===== src/rtl/regbank_sequencer.sv =====
`default_nettype none
// ============================================================================
// Module  : regbank_sequencer
// Brief   : Sequences read-A / read-B / execute / write-back ALU commands
//           over a shared, arbitrated register-bank read bus.
// Revision: 1.0
// ============================================================================
module regbank_sequencer #(
  parameter int DATA_W = 8,
  parameter int IDX_W  = 3
) (
  input  logic              CLK,
  input  logic              RESET,
  input  logic              cmd_valid,
  output logic              cmd_ready,
  input  logic [2:0]        cmd_op,
  input  logic              cmd_imm,
  input  logic [IDX_W-1:0]  cmd_src_a,
  input  logic [IDX_W-1:0]  cmd_src_b,
  input  logic [IDX_W-1:0]  cmd_dst,
  input  logic [DATA_W-1:0] cmd_data,
  output logic              bus_req,
  input  logic              bus_gnt,
  output logic [IDX_W-1:0]  rb_out_index,
  output logic              rb_out_enable,
  input  logic [DATA_W-1:0] rb_bus,
  output logic [IDX_W-1:0]  rb_en_in,
  output logic [DATA_W-1:0] rb_wr_data,
  output logic [2:0]        alu_op,
  output logic [DATA_W-1:0] alu_a,
  output logic [DATA_W-1:0] alu_b,
  input  logic [DATA_W-1:0] alu_result,
  output logic              busy,
  output logic              done
);

  typedef enum logic [2:0] {
    S_IDLE   = 3'd0,
    S_READ_A = 3'd1,
    S_READ_B = 3'd2,
    S_EXEC   = 3'd3,
    S_WRITE  = 3'd4
  } state_t;

  state_t            state;
  state_t            state_nxt;
  logic [IDX_W-1:0]  src_a_q;
  logic [IDX_W-1:0]  src_b_q;
  logic [IDX_W-1:0]  dst_q;
  logic [DATA_W-1:0] result_q;
  logic              same_src;

  assign same_src = (src_a_q == src_b_q);

  always_ff @(posedge CLK or posedge RESET) begin
    if (RESET) begin
      state <= S_IDLE;
    end else begin
      state <= state_nxt;
    end
  end

  // Control outputs decode from the registered state only (plus the grant
  // for the tristate enable), so they settle right after each clock edge.
  always_comb begin
    state_nxt     = state;
    cmd_ready     = 1'b0;
    busy          = 1'b1;
    bus_req       = 1'b0;
    rb_out_index  = src_a_q;
    rb_out_enable = 1'b0;
    rb_en_in      = '0;
    rb_wr_data    = '0;
    done          = 1'b0;
    case (state)
      S_IDLE: begin
        cmd_ready = 1'b1;
        busy      = 1'b0;
        if (cmd_valid) begin
          state_nxt = cmd_imm ? S_WRITE : S_READ_A;
        end
      end
      S_READ_A: begin
        bus_req       = 1'b1;
        rb_out_index  = src_a_q;
        rb_out_enable = bus_gnt;
        if (bus_gnt) begin
          state_nxt = same_src ? S_EXEC : S_READ_B;
        end
      end
      S_READ_B: begin
        bus_req       = 1'b1;
        rb_out_index  = src_b_q;
        rb_out_enable = bus_gnt;
        if (bus_gnt) begin
          state_nxt = S_EXEC;
        end
      end
      S_EXEC: begin
        state_nxt = S_WRITE;
      end
      S_WRITE: begin
        rb_en_in   = dst_q;
        rb_wr_data = result_q;
        done       = 1'b1;
        state_nxt  = S_IDLE;
      end
      default: begin
        state_nxt = S_IDLE;
      end
    endcase
  end

  always_ff @(posedge CLK or posedge RESET) begin
    if (RESET) begin
      src_a_q  <= '0;
      src_b_q  <= '0;
      dst_q    <= '0;
      result_q <= '0;
      alu_op   <= '0;
      alu_a    <= '0;
      alu_b    <= '0;
    end else begin
      case (state)
        S_IDLE: begin
          if (cmd_valid) begin
            alu_op  <= cmd_op;
            src_a_q <= cmd_src_a;
            src_b_q <= cmd_src_b;
            dst_q   <= cmd_dst;
            if (cmd_imm) begin
              result_q <= cmd_data;
            end
          end
        end
        S_READ_A: begin
          if (bus_gnt) begin
            alu_a <= rb_bus;
            // Equal sources: one bus read feeds both operands.
            if (same_src) begin
              alu_b <= rb_bus;
            end
          end
        end
        S_READ_B: begin
          if (bus_gnt) begin
            alu_b <= rb_bus;
          end
        end
        S_EXEC: begin
          result_q <= alu_result;
        end
        default: begin
        end
      endcase
    end
  end

endmodule
`default_nettype wire


===== config.mk =====
export PLATFORM = ihp-sg13g2
export DESIGN_NAME = regbank_sequencer
export DESIGN_NICKNAME = d
export VERILOG_FILES = /design/src/rtl/regbank_sequencer.sv
export SDC_FILE = /design/constraint.sdc
export NUM_CORES = 1
export LEC_CHECK = 0
export BUFFER_PORTS_ARGS = -buffer_cell sg13g2_buf_2
export CAP_MARGIN = 20
export CORE_ASPECT_RATIO = 1.2
export CORE_MARGIN = 18
export CORE_UTILIZATION = 45
export DETAILED_ROUTE_END_ITERATION = 10
export PLACE_DENSITY = 0.84
export SYNTH_ARGS = -nofsm -noshare
export SYNTH_HDL_FRONTEND = slang
export SYNTH_SLANG_ARGS = --single-unit

===== constraint.sdc =====
create_clock -name CLK -period 1.3 [get_ports CLK]
set_input_delay 0.13 -clock CLK [delete_from_list [all_inputs] [get_ports CLK]]
set_output_delay 0.13 -clock CLK [all_outputs]
set_load 0.05 [all_outputs]

==> metrics.md, run 1 <==
| Metric | Value |
|---|---|
| Syn Inst Count | 136 |
| CP Class | reg -> out |
| CTS sink count | 39 |
| TNS Setup | 0 ns |
| CTS tree | done |
| Worst slew pin tran | 0.2326 ns |
| Avg Inst Size Synth | 24.19 um^2 |
| # fillers | 362 |
| Initial core utilization | 0.4663 |
| CORE AREA | 7054 um^2 |
| Multi-input gate area | 1263 um^2 |
| Slowest Stage Delay on Critical Path | 0.22 ns |
| Status | finished, final reports clean |
| Synth warn | 1 |
| Time the worst path needs with I/O delays and setup | 1.184 ns |
| Arrival time at the worst endpoint | 1.05 ns |
| Routed vias/inst | 5.603 |
| Clock latency on the worst-skew pair | 0.22 ns |
| Post-synthesis sequential area ratio | 0.5808 |
| Syn Nets | 177 |
| RD Place Congestion | 0.5582 |
| Nets | 274 |
| Clk buf depth | 2 |
| Flip-flop and latch area | 1914 um^2 |
| Required @ worst endpoint | 1.17 ns |
| Final WS setup | 0.1163 ns |
| RSZ-0062 raised after global routing | no |
| Final Routed Wirelength | 6292 um |
| Pin count of the biggest net entering global routing | 9 |
| Chip Height | 129.7 um |
| CTS buffer count | 9 |
| Slew headroom | 0.9072 |
| Peak VDD IR | 0.01204 V |
| FF-to-FF path depth | 5 |
| Worst hold stages | 2 |
| Crit. End Element | primary output |
| Hold path endpoint | dst_q[0] |
| Largest family of logic cells by synthesized area | multiplexers |
| Post-synthesis compound-gate area fraction | 0.02536 |
| Min-Delay Path Class | in -> reg |
| First DRT Iteration DRCs | 70 |
| Drt drc | 0 |
| Top_reg_cell synth | dfrbpq_1 |
| Commonest non-fill, non-tap cell in the layout | buf_2 |
| Crit Path Max Fanout | 8 |
| Area grow syn2layout | 26.59% |
| # Taps | 0 |
| R2R setup slack | 0.20 ns |
| Post-CTS setup buffers | 0 |
| First-pass GRT wire length | 9662 um |
| Number of max-cap violations | 0 |
| Global route overflow | 0 |
| Clk slew on worst S/H paths | 0.04 ns |
| CP most frequent cell | buf_2 |
| Pins over their fanout limit | 0 |
| Via count | 1300 |
| Fin. Hold Viols | 0 |
| Vias in the first global route | 1456 |
| CP cell instances | buf_1 > and2_2 > buf_2 > and2_1 > buf_2 |
| Most frequent cells in the layout | 83 x buf_2, 47 x mux2_1, 37 x dfrbpq_1, 11 x and2_1, 9 x buf_4 |
| Syn Std Cell Area | 3290 um^2 |
| Initial DRT Pass Iterations | 4 |
| Antenna-violating nets left | 0 |
| Cell leakage power | 211.3 nW |
| Port bufs | 78 |
| Die area | 14790 um^2 |
| CTS root buffer | buf_4 |
| Initial antenna violation count | 0 |
| Antenna diodes | 0 |
| Hold_buf cts | 0 |
| Simple-Gate Fraction of Synth Area | 0.08439 |
| Final Cycle Share | 0.9105 |
| IO Count | 79 |
| RR Endpoint | alu_b[2] |
| # setup viols final | 0 |
| XOR/XNOR Fraction of Synth Area | 0.01324 |
| Max Clock Freq | 844.8 MHz |
| Detailed Place HPWL | 5252 um |
| Yosys reg bits | 39 |
| Skew final | 0.003826 ns |
| Die Wd | 114.1 um |
| Rows | 24 |
| Fraction of layout cells with a size suffix above 1 | 0.4353 |
| H-tree level count | 3 |
| Gr usage total | 0.06170 |
| Mux cell area share after synthesis | 0.2592 |
| Worst min-delay path startpoint | cmd_dst[0] |
| CP Launch Type | register |
| Yosys cell types | 27 |
| Fin util | 0.5903 |
| Place WS | 0.2099 ns |
| Mean routed wirelength per cell | 27.12 um |
| Final max-slew violation count | 0 |
| Reg-to-Reg Start | state[1] |
| Critical path's slowest cell | dfrbpq_2 |
| PD cells | 1318 nW/um^2 |
[synthesized netlist by cell type, drive strengths merged (2+ instances only)]
library cell / n / area share
a21oi: 4 / 0.011
mux2: 47 / 0.26
xnor2: 2 / 0.0088
dfrbpq: 39 / 0.58
nor2: 4 / 0.0099
and2: 12 / 0.033
nand2: 6 / 0.014
nand2b: 2 / 0.0072
buf: 6 / 0.032
inv: 3 / 0.0050
nor3: 2 / 0.0077
[flip-flops by register name, summed over array words and instances, names as in the netlist]
signal,count
state,3
dst_q,3
alu_b,8
src_a_q,3
alu_a,8
src_b_q,3
alu_op,3
result_q,8
[critical path: cells and delay by family (launching register included)]
| kind | cells | cell delay, ns |
|---|---|---|
| and+or+nand+nor | 2 | 0.24 |
| DFF | 1 | 0.22 |
| buffers and inverters | 3 | 0.37 |
[layout make-up]
class | instances | area share
Sequential cell | 39 | 0.4597
Multi-Input combinational cell | 88 | 0.3033
Timing Repair Buffer | 92 | 0.2004
Clock buffer | 9 | 0.03137
Inverter | 3 | 0.003922
Clock inverter | 1 | 0.001307
[report_power, final]
| part | internal, mW | switching (mW) | total [mW] |
|---|---|---|---|
| registers | 2.45 | 0.237 | 2.69 |
| logic | 0.939 | 1.35 | 2.29 |
| clock network | 0.255 | 0.254 | 0.509 |
| total | 3.64 | 1.85 | 5.49 |
[stage by stage]
stage          power (mW)  hold slack, ns  cells  area, um^2
3_5_place_dp        5.012          0.3090    222        4019
2_1_floorplan       4.431          0.2473    136        3290
5_1_grt             5.750         0.07520    232        4164
3_3_place_gp        4.957          0.3074    222        4019
6_report            5.490         0.09293    232        4164
4_1_cts             5.518         0.08784    232        4155
[worst max-delay path by stage]
stage | start | endpoint | slack [ns]
after floorplan | state[1] | alu_op[0] | 0.13
after global placement | state[1] | alu_b[6] | 0.25
after CTS | state[2] | rb_en_in[1] | 0.02
final | state[2] | rb_en_in[1] | 0.12
after detailed placement | state[1] | alu_b[5] | 0.21
after global routing | state[1] | rb_en_in[0] | 0.01
[cell families (layout without fill, tap and decap cells)]
| kind of cell | count (synthesis) | in the layout |
|---|---|---|
| compound gates | 8 | 8 |
| xor+xnor | 3 | 3 |
| buf+inv | 9 | 105 |
| flops | 39 | 39 |
| mux | 47 | 47 |
| simple gates | 30 | 30 |
[what timing repair did]
action | 4_1_cts | 5_1_grt
endpoints found under the hold margin | 0 | 0
gates resized for setup | 0 | 4
setup endpoints to repair | 0 | 7
[layer usage]
| metal | global-route usage | routed length, um |
|---|---|---|
| Metal3 | 0.1091 | 3163 |
| Metal5 | 0 | 0 |
| Metal4 | 0 | 121 |
| Metal2 | 0.1397 | 3007 |
(Power assumes the default switching activity.)
==> inputs of run 2 (changes only) <==
--- a/config.mk
+++ b/config.mk
@@ -13,4 +13,5 @@
 export DETAILED_ROUTE_END_ITERATION = 10
 export PLACE_DENSITY = 0.84
+export SLEW_MARGIN = 25
 export SYNTH_ARGS = -nofsm -noshare
 export SYNTH_HDL_FRONTEND = slang
==> constraint.sdc (replaced) <==
create_clock -name CLK -period 1.3 [get_ports CLK]
set_input_delay 0.13 -clock CLK [delete_from_list [all_inputs] [get_ports CLK]]
set_output_delay 0.13 -clock CLK [all_outputs]
set_load 0.01 [all_outputs]
==> metrics.md, run 2 (synthesis results as in run 1) <==
| Metric | Value |
|---|---|
| Largest regs | alu_a (8), alu_b (8), result_q (8) |
| First-pass GRT wire length | 9799 um |
| CTS sink count | 39 |
| Antenna diodes | 0 |
| RD Place Congestion | 0.5728 |
| Initial core utilization | 0.4663 |
| Final WS setup | 0.1084 ns |
| Min-Delay Path Class | in -> reg |
| Placement Cell Area | 4035 um^2 |
| First DRT Iteration DRCs | 40 |
| Number of max-cap violations | 0 |
| Routed vias/inst | 5.332 |
| Initial DRT Pass Iterations | 4 |
| Clk buf depth | 2 |
| Fraction of layout cells with a size suffix above 1 | 0.4118 |
| Gr usage total | 0.06218 |
| # Taps | 0 |
| Fin. Hold Viols | 0 |
| Nets | 280 |
| Final max-slew violation count | 0 |
| Die Wd | 114.1 um |
| Cell leakage power | 208.7 nW |
| H-tree level count | 3 |
| Crit. End Element | primary output |
| # setup viols final | 0 |
| Drt drc | 0 |
| PnR Total Power | 4.741 mW |
| CORE AREA | 7054 um^2 |
| Cell area after layout | 4193 um^2 |
| PD cells | 1131 nW/um^2 |
| Worst slew pin tran | 0.2506 ns |
| Time the worst path needs with I/O delays and setup | 1.192 ns |
| CP Class | reg -> out |
| Antenna-violating nets left | 0 |
| TNS Setup | 0 ns |
| Crit Path Max Fanout | 8 |
| Place WS | 0.1835 ns |
| Initial antenna violation count | 0 |
| Hold_ws | 0.09826 ns |
| Via count | 1269 |
| Commonest non-fill, non-tap cell in the layout | buf_2 |
| Rows | 24 |
| Slew headroom | 0.9000 |
| Chip Height | 129.7 um |
| Hold_buf cts | 0 |
| Vias in the first global route | 1395 |
| Clk slew on worst S/H paths | 0.04 ns |
| Pins over their fanout limit | 0 |
| CTS buffer count | 9 |
| IO Count | 79 |
| Detailed Place HPWL | 5336 um |
| Global route overflow | 0 |
| Status | finished, final reports clean |
| Final Cycle Share | 0.9166 |
| Port bufs | 78 |
| Peak VDD IR | 0.006814 V |
| Die area | 14790 um^2 |
| Clock latency on the worst-skew pair | 0.22 ns |
| Pin count of the biggest net entering global routing | 9 |
| Fin util | 0.5944 |
| Placed cells | 227 |
| Most frequent cells in the layout | 81 x buf_2, 47 x mux2_1, 38 x dfrbpq_1, 16 x buf_1, 11 x and2_1 |
| CTS root buffer | buf_4 |
| Max Clock Freq | 839.2 MHz |
| Arrival time at the worst endpoint | 1.06 ns |
| R2R setup slack | 0.19 ns |
| Required @ worst endpoint | 1.17 ns |
| CP Launch Type | register |
| CTS tree | done |
| Mean routed wirelength per cell | 26.81 um |
| # fillers | 364 |
| Non-Filler Instances | 238 |
| Skew final | 0.003830 ns |
| Area grow syn2layout | 27.47% |
| Final Routed Wirelength | 6381 um |
[run 2: changes by cell type in the layout (fill, tap and decap cells not counted), sizes merged]
cell / before / now
buf: 101 / 107
[run 2: worst paths after layout]
kind,from,to,cells after the start
hold / removal,cmd_src_b[0],src_b_q[0],2
hold reg to reg,alu_a[6],alu_a[6],1
min in group asynchronous,RESET,alu_op[2],2
setup reg to reg,state[1],result_q[0],5
setup / recovery,state[1],rb_en_in[2],6
max in group asynchronous,RESET,alu_b[0],4
[run 2: layout make-up]
cell class / instances / area [um^2] / share of cell area
clock buffer: 9 / 130.6 / 0.03116
timing repair buffer: 98 / 865.5 / 0.2064
sequential: 39 / 1912 / 0.4561
inverter: 3 / 16.33 / 0.003894
multi-input combinational: 88 / 1263 / 0.3012
clock inverter: 1 / 5.443 / 0.001298
[run 2: per-layer routing]
layer / vias to the layer above / GRT usage / wire [um]
Metal1: 711 / - / -
Metal2: 552 / 0.1476 / 3265
Metal3: 6 / 0.1043 / 3096
Metal4: 0 / 0 / 19
Metal5: - / 0 / 0
[run 2: where the power goes]
group          internal (mW)  switching (mW)
sequential              2.45           0.237
clock                  0.256           0.251
combinational          0.930           0.619
total                   3.63            1.11
[run 2: timing repair]
item,CTS,global route
setup buffers,0,1
pin swaps,0,1
gates resized for setup,2,3
endpoints found under the setup margin,7,7
[run 2: worst max-delay path, cell delays in order, from the launching register on]
cell and delay (ns):
dfrbpq_2 0.21, buf_1 0.11, nor2_2 0.07, and2_2 0.14, buf_4 0.12, and2_1 0.09
buf_2 0.09
